[src/rtl/regfile_access_arbiter.sv]
// -----------------------------------------------------------------------------
// regfile_access_arbiter
//
// Purpose:
//   Shares the single write port and read port A of a 2^AWIDTH x DWIDTH
//   register file between two requesters (R0, R1). Round-robin arbitration
//   grants at most one command per cycle over a valid/ready handshake. Read
//   data comes back one cycle after the grant, which lines up with the file's
//   registered read. After reset an optional init pass writes zero to every
//   entry before any requester is served.
//
// Ports:
//   CLK, RST                  clock; synchronous active-high reset
//   REQ_VALID_x / REQ_READY_x command handshake per requester (x = 0, 1)
//   REQ_WR_x                  1 = write, 0 = read
//   REQ_ADDR_x, REQ_WDATA_x   command address / write data
//   RVALID_x, RDATA_x         one-cycle read response; RDATA_x is 0 when idle
//   BUSY                      init pass in progress
//   RF_WE, RF_WA, RF_DATAIN   register-file write port
//   RF_RE_A, RF_RA_A          register-file read port A request
//   RF_OUT_A                  register-file read port A data (registered)
// -----------------------------------------------------------------------------
//
// state    | meaning
// ---------+-------------------------------------------------------------
// ST_RESET | first cycle after RST falls; nothing driven
// ST_INIT  | zero-clear pass, one entry per cycle, requesters held off
// ST_RUN   | normal service, round-robin arbitration between R0 and R1

module regfile_access_arbiter #(
  parameter int DWIDTH  = 32,
  parameter int AWIDTH  = 5,
  parameter bit INIT_EN = 1'b1
) (
  input  logic              CLK,
  input  logic              RST,

  input  logic              REQ_VALID_0,
  output logic              REQ_READY_0,
  input  logic              REQ_WR_0,
  input  logic [AWIDTH-1:0] REQ_ADDR_0,
  input  logic [DWIDTH-1:0] REQ_WDATA_0,

  input  logic              REQ_VALID_1,
  output logic              REQ_READY_1,
  input  logic              REQ_WR_1,
  input  logic [AWIDTH-1:0] REQ_ADDR_1,
  input  logic [DWIDTH-1:0] REQ_WDATA_1,

  output logic              RVALID_0,
  output logic [DWIDTH-1:0] RDATA_0,
  output logic              RVALID_1,
  output logic [DWIDTH-1:0] RDATA_1,

  output logic              BUSY,

  output logic              RF_WE,
  output logic [AWIDTH-1:0] RF_WA,
  output logic [DWIDTH-1:0] RF_DATAIN,
  output logic              RF_RE_A,
  output logic [AWIDTH-1:0] RF_RA_A,
  input  logic [DWIDTH-1:0] RF_OUT_A
);

  typedef enum logic [1:0] {
    ST_RESET = 2'd0,
    ST_INIT  = 2'd1,
    ST_RUN   = 2'd2
  } state_t;

  localparam logic [AWIDTH-1:0] CNT_ONE  = {{(AWIDTH-1){1'b0}}, 1'b1};
  localparam logic [AWIDTH-1:0] CNT_LAST = {AWIDTH{1'b1}};

  state_t            state_q;
  state_t            state_d;
  logic [AWIDTH-1:0] init_cnt_q;
  // 1 = R1 received the most recent grant, so R0 wins the next tie.
  logic              last_r1_q;
  logic              rvalid_0_q;
  logic              rvalid_1_q;
  logic              grant_0;
  logic              grant_1;

  // Next state, arbitration and register-file drive. Everything is gated by
  // RST so that the reset-state outputs hold during the reset cycle itself,
  // not only from the following edge.
  always_comb begin
    state_d     = state_q;
    grant_0     = 1'b0;
    grant_1     = 1'b0;
    REQ_READY_0 = 1'b0;
    REQ_READY_1 = 1'b0;
    BUSY        = 1'b0;
    RF_WE       = 1'b0;
    RF_WA       = '0;
    RF_DATAIN   = '0;
    RF_RE_A     = 1'b0;
    RF_RA_A     = '0;

    if (!RST) begin
      case (state_q)
        ST_RESET: begin
          state_d = INIT_EN ? ST_INIT : ST_RUN;
        end

        ST_INIT: begin
          BUSY  = 1'b1;
          RF_WE = 1'b1;
          RF_WA = init_cnt_q;
          if (init_cnt_q == CNT_LAST) begin
            state_d = ST_RUN;
          end
        end

        ST_RUN: begin
          // R0 wins when alone, or on a tie when R1 was granted last.
          // R1 takes every remaining valid cycle, which covers both the
          // R1-alone case and the tie after an R0 grant.
          grant_0 = REQ_VALID_0 && (!REQ_VALID_1 || last_r1_q);
          grant_1 = REQ_VALID_1 && !grant_0;

          REQ_READY_0 = grant_0;
          REQ_READY_1 = grant_1;

          // Only one grant per cycle, so the write port and read port A are
          // never enabled together.
          if (grant_0) begin
            if (REQ_WR_0) begin
              RF_WE     = 1'b1;
              RF_WA     = REQ_ADDR_0;
              RF_DATAIN = REQ_WDATA_0;
            end else begin
              RF_RE_A = 1'b1;
              RF_RA_A = REQ_ADDR_0;
            end
          end else if (grant_1) begin
            if (REQ_WR_1) begin
              RF_WE     = 1'b1;
              RF_WA     = REQ_ADDR_1;
              RF_DATAIN = REQ_WDATA_1;
            end else begin
              RF_RE_A = 1'b1;
              RF_RA_A = REQ_ADDR_1;
            end
          end
        end

        default: begin
          state_d = ST_RESET;
        end
      endcase
    end
  end

  always_ff @(posedge CLK) begin
    if (RST) begin
      state_q    <= ST_RESET;
      init_cnt_q <= '0;
      last_r1_q  <= 1'b1;
      rvalid_0_q <= 1'b0;
      rvalid_1_q <= 1'b0;
    end else begin
      state_q <= state_d;

      // Wraps back to zero on the last init write, leaving it clean for
      // the next init pass after a reset.
      if (state_q == ST_INIT) begin
        init_cnt_q <= init_cnt_q + CNT_ONE;
      end else begin
        init_cnt_q <= '0;
      end

      // Pointer moves only on an actual grant; idle cycles keep it.
      if (grant_0) begin
        last_r1_q <= 1'b0;
      end else if (grant_1) begin
        last_r1_q <= 1'b1;
      end

      // The file registers its read, so the response is flagged on the
      // cycle after the read grant.
      rvalid_0_q <= grant_0 && !REQ_WR_0;
      rvalid_1_q <= grant_1 && !REQ_WR_1;
    end
  end

  // A response pending when RST rises is suppressed in that same cycle.
  assign RVALID_0 = rvalid_0_q && !RST;
  assign RVALID_1 = rvalid_1_q && !RST;
  assign RDATA_0  = RVALID_0 ? RF_OUT_A : '0;
  assign RDATA_1  = RVALID_1 ? RF_OUT_A : '0;

endmodule

[config.mk]
export PLATFORM = asap7
export DESIGN_NAME = regfile_access_arbiter
export DESIGN_NICKNAME = d
export VERILOG_FILES = /design/src/rtl/regfile_access_arbiter.sv
export SDC_FILE = /design/constraint.sdc
export NUM_CORES = 1
export LEC_CHECK = 0
export BUFFER_PORTS_ARGS = -buffer_cell BUFx2_ASAP7_75t_R
export CORE_UTILIZATION = 35
export CORNER = WC
export CTS_CLUSTER_DIAMETER = 20
export DETAILED_ROUTE_END_ITERATION = 12
export PLACE_DENSITY = 0.83
export SLEW_MARGIN = 20
export SYNTH_ARGS = -nofsm -noshare
export SYNTH_HDL_FRONTEND = slang
export SYNTH_SLANG_ARGS = --single-unit
[constraint.sdc]
# times in ps, capacitances in fF
create_clock -name CLK -period 1110 [get_ports CLK]
set_clock_uncertainty 10 [all_clocks]
set_input_delay 222 -clock CLK [delete_from_list [all_inputs] [get_ports CLK]]
set_output_delay 222 -clock CLK [all_outputs]
set_load 5 [all_outputs]
# Yosys cells after proc, flatten, opt, wreduce, memory -nomap -nowiden

Index checks and enable logic that the tools add are counted.
Widths: inputs -> output; s select.

Add/sub/neg operators: 1
Equality and inequality tests: 4
Mux-type cells: 42
Bitwise gates (word level): 2
Reduce and logical (&&, ||, !) cells: 16

Operators by type and width:

| kind                | number |
|---|---|
| $mux 32             | 8 |
| $mux 5              | 11 |
| $mux 1              | 19 |
| $pmux 5 s2          | 1 |
| $logic_and 1x1->1   | 6 |
| $pmux 2 s3          | 1 |
| $add 5x1->5 const B | 1 |
| $eq 5x5->1 const B  | 1 |
| $logic_not 1->1     | 5 |
| $eq 2x1->1 const B  | 1 |
| $eq 2x2->1 const B  | 1 |
| $logic_not 2->1     | 1 |
| $mux 2              | 1 |
| $ne 2x2->1 const B  | 1 |
| $not 1->1           | 2 |
| $pmux 1 s2          | 1 |
| $reduce_and 2->1    | 1 |
| $reduce_bool 2->1   | 1 |
| $reduce_or 2->1     | 1 |
| $logic_or 1x1->1    | 1 |

Bits in registers: 10
Input bits: 112
Word-level logic and storage cells: 70

# Logic depth before layout (Yosys ltp)

Gate-level depths: netlist (run 1).

Depth in word-level cells: 9
Gate-level depth with buffers: 7
Mapped depth without buffers: 4

# Worst setup path after synthesis (run 1)

OpenSTA, ideal clock, no wires.

Kind: input port to output port
Start point: in REQ_VALID_1
End point: out RF_DATAIN[27]
Data arrival time: 483.1 ps
Path slack: 394.9 ps
Cell stages on the path: 6
Buffers on the path: 2
Path through: NAND2x2 AND5x2 AND2x4 BUFx4 AO32x1 BUFx2

Word-level cells in the longest chain between the ends: 9

Ends and longest elaborated chain:

| element           | line | text |
|---|---|---|
| from (decl)       | 44   | `input logic REQ_VALID_1,` |
| $logic_not 1->1   | 119  | `grant_0 = REQ_VALID_0 && (!REQ_VALID_1 \|\| last_r1_q);` |
| $logic_or 1x1->1  | 119  |  |
| $logic_and 1x1->1 | 119  |  |
| $logic_not 1->1   | 120  | `grant_1 = REQ_VALID_1 && !grant_0;` |
| $logic_and 1x1->1 | 120  |  |
| $mux 32           | 136  | `end else if (grant_1) begin` |
| $mux 32 (*)       | 127  | `if (grant_0) begin` |
| $mux 32 (*)       | 101  | `case (state_q)` |
| $mux 32 (*)       | 100  | `if (!RST) begin` |
| to (decl)         | 59   | `output logic [DWIDTH-1:0] RF_DATAIN,` |

Mark *: on every way between the ends. The rest lies on a longest branch, timed or not.

# Worst setup path after layout (run 1)

Start point: in RST
End point: out RF_DATAIN[0]

Word-level cells in the longest chain between the ends: 1

Ends and longest elaborated chain:

| element     | line | text |
|---|---|---|
| from (decl) | 36   | `input logic RST,` |
| $mux 32     | 100  |  |

Every way passes these cells.

==> results of run 1 <==
==> registers in the layout, summed over array words and instances, names as in the netlist <==
register and flops:
rvalid_0_q 1, rvalid_1_q 1, last_r1_q 1, state_q 2, init_cnt_q 5
==> metal layers <==
layer / share of wire [%] / wire, microns / GRT usage (%) / vias up
M2: 34 / 268 / 17.2 / 1256
M3: 37 / 292 / 14.4 / 273
M6: 0 / 0 / 0 / 0
M7: 0 / 0 / 0 / -
M5: 8.4 / 67 / 4.33 / 0
M4: 21 / 166 / 8.01 / 89
M1: - / - / - / 1075
==> cells by family after synthesis <==
kind of cell,after synthesis
compound gates,46
simple gates,90
xor+xnor,1
buf+inv,67
flops,10
==> metrics by stage <==
step	cells	hold WS, ps	utilization (%)
4_1_cts	447	74.8	57.8
6_report	447	74.2	57.8
3_3_place_gp	443	77.0	57.3
3_5_place_dp	443	77.3	57.3
2_1_floorplan	214	75.7	-
5_1_grt	447	79.3	57.8
==> cells in the final DEF (no fill, tap or decap), drive strengths merged <==
cell    instances
BUF           230
AND2           70
AO32           37
INV            12
DFFHQN         10
AND3            8
AO222           4
OR3             4
NOR2            3
AO21            3
NAND2           2
OA21            1
AND5            1
OR2             1
AO221           1
XOR2            1
OR4             1
==> power breakdown <==
part	internal, mW	switching, mW
clock network	0.00343	0.00285
registers	0.00848	0.000157
logic	0.00446	0.00260
total	0.0164	0.00561
==> area by class of cell <==
class	instances	area [sq um]
fillers	354	26.2
clock buffers	4	0.335
well taps	58	1.69
flip-flops and latches	10	2.92
multi-input cells	137	14.0
repair buffers	226	16.5
inverters	12	0.554
==> how the worst min path moves through the flow <==
stage          slack, ps                    start                 endpoint
6_report              74  state_q[1]$_SDFFE_PP0P_  state_q[0]$_SDFFE_PP0P_
5_1_grt               79  state_q[1]$_SDFFE_PP0P_  state_q[0]$_SDFFE_PP0P_
4_1_cts               75  state_q[1]$_SDFFE_PP0P_  state_q[0]$_SDFFE_PP0P_
3_5_place_dp          77  state_q[1]$_SDFFE_PP0P_  state_q[0]$_SDFFE_PP0P_
3_3_place_gp          77  state_q[1]$_SDFFE_PP0P_  state_q[0]$_SDFFE_PP0P_
2_1_floorplan         76  state_q[1]$_SDFFE_PP0P_  state_q[0]$_SDFFE_PP0P_
==> results.txt, run 1 <==
- Final setup margin: between 300 and 400 ps
- Worst reg2reg startpoint: state_q[1]$_SDFFE_PP0P_
- The core region is 62.2 sq um.
* Setup slack of the most critical reg-to-reg path: about 760 ps
- The number of hold buffers added after CTS was 0.
- Leading area contributor after synthesis: AND2x2_ASAP7_75t_R
* Post-Syn Area: 22.4 sq um
- After synthesis, the cell types taking the most area are AND2x2_ASAP7_75t_R, AO32x1_ASAP7_75t_R, DFFHQNx1_ASAP7_75t_R, BUFx2_ASAP7_75t_R, BUFx3_ASAP7_75t_R.
- RSZ-0062 raised after global routing: false
- The max-slew violation count came to 0.
- Row generation in the floorplan step produced 29 rows.
- Overall power of the completed layout: ~23 uW
- Each instance of the synthesized netlist takes up on average approximately 0.10 sq um.
* Most frequent cells after synthesis: AND2x2_ASAP7_75t_R, AO32x1_ASAP7_75t_R, BUFx2_ASAP7_75t_R
- STA puts the critical path data required time at around 900 ps.
* Fraction of final layout cells with drive strength greater than 1: about 80%
- Derived from the worst setup path, the maximum achievable clock frequency is between 1000 and 1500 MHz.
- In this run the tool buffered the top-level ports with about 220 buffer cells.
* Critical register-to-register path endpoint: last_r1_q$_SDFFE_PP1P_
* Outcome: finished, final reports clean
- Areal power density over the cells: 630 nW/um^2
- Total Wirelength: 795 microns
- Broken down by cell family, the worst path's largest delay share belongs to simple AND/OR/NAND/NOR gates.
- Synth unique cells: 24
* Syn nets: between 300 and 400
* Clock sink count: 10
- By startpoint and endpoint, the worst setup path is classified as in -> out.
- CTS tree: done
- After detailed placement, the total cell area comes to 35.6 sq um.
- Counting instances, the worst hold path has a depth of 1.
- Antenna fix cells: 0
* Final setup violation count: 0
- Maximum buffer depth of the clock tree: 2
- Clock latency on the worst-skew pair, taken at its later pin, is approximately 58 ps.
- For this run, the number of Yosys warnings is 1.
* Capturing instance or port of the critical path: RF_DATAIN[0]
* CP Data Arrival Time: roughly 540 ps
- The first detailed-routing pass ran for 4 iterations.
* Most frequent cell on the critical path: BUFx2_ASAP7_75t_R
* Reg clk slew, reported paths: 30 ps
* Adder-Cell Fraction of Synth Area: 0%
- Post-layout nets: between 500 and 600
* Critical path capture point type: primary output
* Number of global-route vias before repair: about 2600
- After detailed routing, the number of vias per cell comes to between 6 and 7.
- Once detail routing completed, the nets flagged for antenna violations numbered 0.
- On the worst path, the slowest cell contributes a delay of between 100 and 150 ps.
* Cell at the root of the clock tree: BUFx2_ASAP7_75t_R
- Share of async-settable or async-resettable flops after synthesis: 0%
- DRC violation total after the first TritonRoute iteration: 110
* Total vias in the final route: between 2000 and 3000
* Worst Setup Slack post-DPL: 337 ps
* Setup total negative slack: 0 ps
- Cell count after synthesis: about 210
- Relative to the synthesized area, the layout overhead comes to 60.5%.
- Most used flip-flop cell after synthesis: DFFHQNx1_ASAP7_75t_R
- After layout, the minimum clock period comes to between 700 and 800 ps.
- The final hold violation count is 0.
- After Yosys synthesis, XOR and XNOR cells account for less than 1% of the synthesized area.
- Max-slew headroom at the worst pin: between 40 and 50%
* DRC violation count after routing: 0
- The die covers between 90 and 100 sq um.
* H-Tree Depth: 1
- Number of cells on the critical path: 6
* Remaining global-route overflow: 0
- The worst register-to-register path has a depth of 4.
- Per-cell routed wire length: approximately 1.8 microns
- The synthesized design devotes to its leading area cell type a little over a quarter of total area.
- Post-CTS Resized: 0
* Classification of the worst-slack hold path: reg -> reg
- Of the synthesized area, sequential elements account for a little over an eighth.
- Initial standard-cell utilization of the core: between 30% and 40%
- Summing all non-filler instances in the final layout gives an area of between 30 and 40 sq um.
- The worst setup path is launched from a primary input.
* Crit path max fanout: 39
- Estimated wirelength of the detail-placed design: roughly 700 microns
* VDD IR max: 0.218 mV
- The die is roughly 10 microns tall.
- Routability congestion estimate: slightly below 0.6
- Max Cap Violations: 0
* Cell with the largest stage delay on the worst path: AND2x2_ASAP7_75t_R
- Ports placed on the boundary: 225
- The worst path uses roughly 70% of the clock period.
* GR Util All Layers: a little under 9%
- The first global-routing pass estimated 1170 microns of wire.
* Startpoint of the worst setup timing path: RST
- Post-synthesis register bit count: 10
* Slew at the pin closest to its max-slew limit: about 180 ps
- Most frequently used cell type in the post-synthesis netlist: AND2x2_ASAP7_75t_R
- The die is 10.0 microns wide.
- Buffers inserted during clock tree synthesis total 3.
- Leak pwr: 658 nW
- Summing the areas of all compound-gate instances in the mapped netlist gives roughly a quarter of the synthesized area.
- Post-CTS setup buffers: 0
- Entering global routing, the biggest net connects 40 pins.
- Area fraction in and, or, nand and nor cells after synthesis: 36.9%
- Largest family of logic cells by synthesized area: simple AND/OR/NAND/NOR gates
- Cell chain of the critical path: BUFx2 -> INVx3 -> AND3x1 -> AND2x2 -> AO32x1 -> BUFx2
- The critical path contains buffers and inverters numbering 3 combined.
(Power assumes the default switching activity.)
==> run 2: changes to the inputs <==
==> constraint.sdc (replaced) <==
# times in ps, capacitances in fF
create_clock -name CLK -period 719 [get_ports CLK]
set_clock_uncertainty 10 [all_clocks]
set_input_delay 143.8 -clock CLK [delete_from_list [all_inputs] [get_ports CLK]]
set_output_delay 143.8 -clock CLK [all_outputs]
set_load 5 [all_outputs]
==> run 2 against run 1 <==
Against the previous run:
- global-route usage grew 0.38 points
- sequential power grew 55%
- combinational power grew 51%
- total power grew 54%
- via count grew 3.2%
- highest routed layer unchanged
- register-to-register slack lost 400 ps
- final cell count grew 0.22%
- core utilization grew 0.16 points
- critical endpoint unchanged
- critical path type unchanged
- hold slack gained 0.72 ps
- first-iteration DRC count shrank 3.6%
- non-clock buffer count grew 1
==> results.txt, run 2 (synthesis results as in run 1) <==
* DRC violation total after the first TritonRoute iteration: 106 (-3.6%)
- The final setup violation count was 0 (unchanged).
- The height of the die came to 10.0 microns (unchanged).
* Floorplan row count: 29 (unchanged)
- The I/O pin count was 225 (unchanged).
* CORE AREA: 62.2 sq um (unchanged)
- Number of iterations in the first detailed-routing pass: 4 (unchanged)
- Outcome: finished, final reports clean
- The power per unit of standard cell area was 967 nW/um^2 (+54%).
* Leak pwr: 661 nW (+0.48%)
- Compared with the post-synthesis result, the final layout area differs by 61.0%.
* Register ranked first by flip-flop count: init_cnt_q
- The number of standard cells in the layout, taps in and fillers out is 448 (+0.22%).
* Post-CTS Resized: 0 (unchanged)
* H-Tree Depth: 1 (unchanged)
* Cell chain of the critical path: BUFx2 -> INVx3 -> AND3x1 -> AND2x2 -> AO32x1 -> BUFx2
- Port Buffer Count: 224 (unchanged)
* Worst reg2reg startpoint: state_q[1]$_SDFFE_PP0P_
* Post-DRT Antenna Nets: 0 (unchanged)
- The per-cell routed wire length is 1.83 microns (+3.2%).
- The worst path arrival time was 467 ps (-78 ps).
- VDD IR max: 0.344 mV (+58%)
* Crit path max fanout: 39 (unchanged)
- In the final layout, the registers with the most flip-flops are init_cnt_q: 5 flops, state_q: 2 flops.
- The combined buffer and inverter count along the critical path is 3 (unchanged).
- Maximum buffer depth of the clock tree: 2 (unchanged)
- The final hold violation count came to 0 (unchanged).
- Leaving out fill and tap cells, the most frequent cells in the layout are BUFx2_ASAP7_75t_R, AND2x2_ASAP7_75t_R, AO32x1_ASAP7_75t_R.
- The slew at the pin with the worst max-slew slack came to 178 ps (-0.953 ps).
- DRC violation count after routing: 0 (unchanged)
* Critical path capture point type: primary output
- Final slew viol count: 0 (unchanged)
- Counting stages on the worst path, the most repeated cell is BUFx2_ASAP7_75t_R.
* Post-CTS setup buffers: 0 (unchanged)
- Post-layout nets: 503 (+0.20%)
- M3 WL: 309 microns (+5.8%)
- RSZ-0062 raised after global routing: false
* Floorplan die area: 99.9 sq um (unchanged)
- Total Wirelength: 822 microns (+3.4%)
- Total CTS buffers: 3 (unchanged)
- Fraction of final layout cells with drive strength greater than 1: 79.7% (about the same)
* CP Launch Type: primary input
- Derived from the worst setup path, the maximum achievable clock frequency is ~1600 MHz.
* Setup total negative slack: 0 ps (unchanged)
* Cell with the largest stage delay on the worst path: AND2x2_ASAP7_75t_R
* Number of global-route vias before repair: 2676 (+2.1%)
- The worst reg-to-reg setup slack was 364 ps (-396 ps).
* Required arrival time at the worst endpoint: 565 ps (-313 ps)
* Total vias in the final route: 2780 (+3.2%)
- Routability congestion estimate: 0.585 (-0.32%)
- Leading cell type in the layout, fill and taps excluded: BUFx2_ASAP7_75t_R
- CP top delay family: simple AND/OR/NAND/NOR gates
* Cell count after placement: 444 (+0.23%)
- The aggregate global routing overflow was 0 (unchanged).
* Minimum clock period after layout: just over 600 ps
* First-pass GRT wire length: 1210 microns (+4.0%)
- Classification of the worst-slack hold path: reg -> reg
- The HPWL reported at the end of detailed placement was 711 microns (+2.1%).
- Quantity of hold-fixing buffers added after cts: 0 (unchanged)
* GR Util All Layers: 9.21% (+0.38 points)
- The clock net sink count came to 10 (unchanged).
* Clock latency on the worst-skew pair: 59 ps (about the same)
- The clock input transition at the sequential cells of the worst setup and hold paths was 31 ps (about the same).
- The starting density of the core came to 36.0% (unchanged).
- Crit path largest cell delay: 102 ps (about the same)
- Startpoint of the worst setup timing path: RST
- Maximum number of pins on one net before global-route repair: 40 (unchanged)
- The final critical path takes up 86.3% of the cycle.
- Antenna fix cells: 0 (unchanged)
- Cell at the root of the clock tree: BUFx2_ASAP7_75t_R
- The tightest slew margin relative to the limit is 44.3% (+0.30 points).
* Worst Path Class, Setup: in -> out
- Via density per instance: 6.21 (+3.0%)
- Max Cap Violations: 0 (unchanged)
- The number of flip-flops in the largest register is 5 (unchanged).
- In this run the most critical hold path is launched from state_q[1]$_SDFFE_PP0P_.
- Wire length on M4: 168 microns (+1.2%)
* CTS tree: done
- Die Width: 10.0 microns (unchanged)
- Routed length on M2: 270 microns (+0.75%)
[run 2: per-stage QoR]
| step | utilization [%] | cell area (sq um) | setup slack (ps) | total power, mW | hold slack (ps) |
|---|---|---|---|---|---|
| global route | 58.0 | 36.0 | 91.1 | 0.0358 | 81.8 |
| CTS | 58.0 | 36.0 | 103 | 0.0348 | 75.6 |
| detailed placement | 57.4 | 35.7 | 106 | 0.0254 | 78.4 |
| global placement | 57.4 | 35.7 | 111 | 0.0252 | 77.0 |
| finish | 58.0 | 36.0 | 98.2 | 0.0349 | 75.0 |
| floorplan | - | 22.4 | 160 | 0.0164 | 75.7 |
[run 2: final timing paths]
path / to / depth (start not counted)
min reg2reg: state_q[0]$_SDFFE_PP0P_ / 1
max: RF_DATAIN[0] / 6
min: state_q[0]$_SDFFE_PP0P_ / 1
max reg2reg: last_r1_q$_SDFFE_PP1P_ / 4
[run 2: report_power, final]
part	switching (mW)	internal [mW]	total, mW	leakage [nW]
sequential	0.000248	0.0131	0.0134	26.9
combinational	0.00407	0.00694	0.0116	629
clock	0.00457	0.00529	0.00986	4.71
[run 2: final cells by class]
type,count,area [sq um]
clock buffer,4,0.335
fill,339,26.1
inverter,12,0.554
multi-input combinational,137,14.0
sequential,10,2.92
tap,58,1.69
timing repair buffer,227,16.6
[run 2: per-layer routing]
layer | track usage, % | part of all wire (%)
M6 | 0 | 0
M4 | 7.40 | 20
M2 | 18.0 | 33
M3 | 15.7 | 38
M5 | 4.54 | 8.9
M7 | 0 | 0
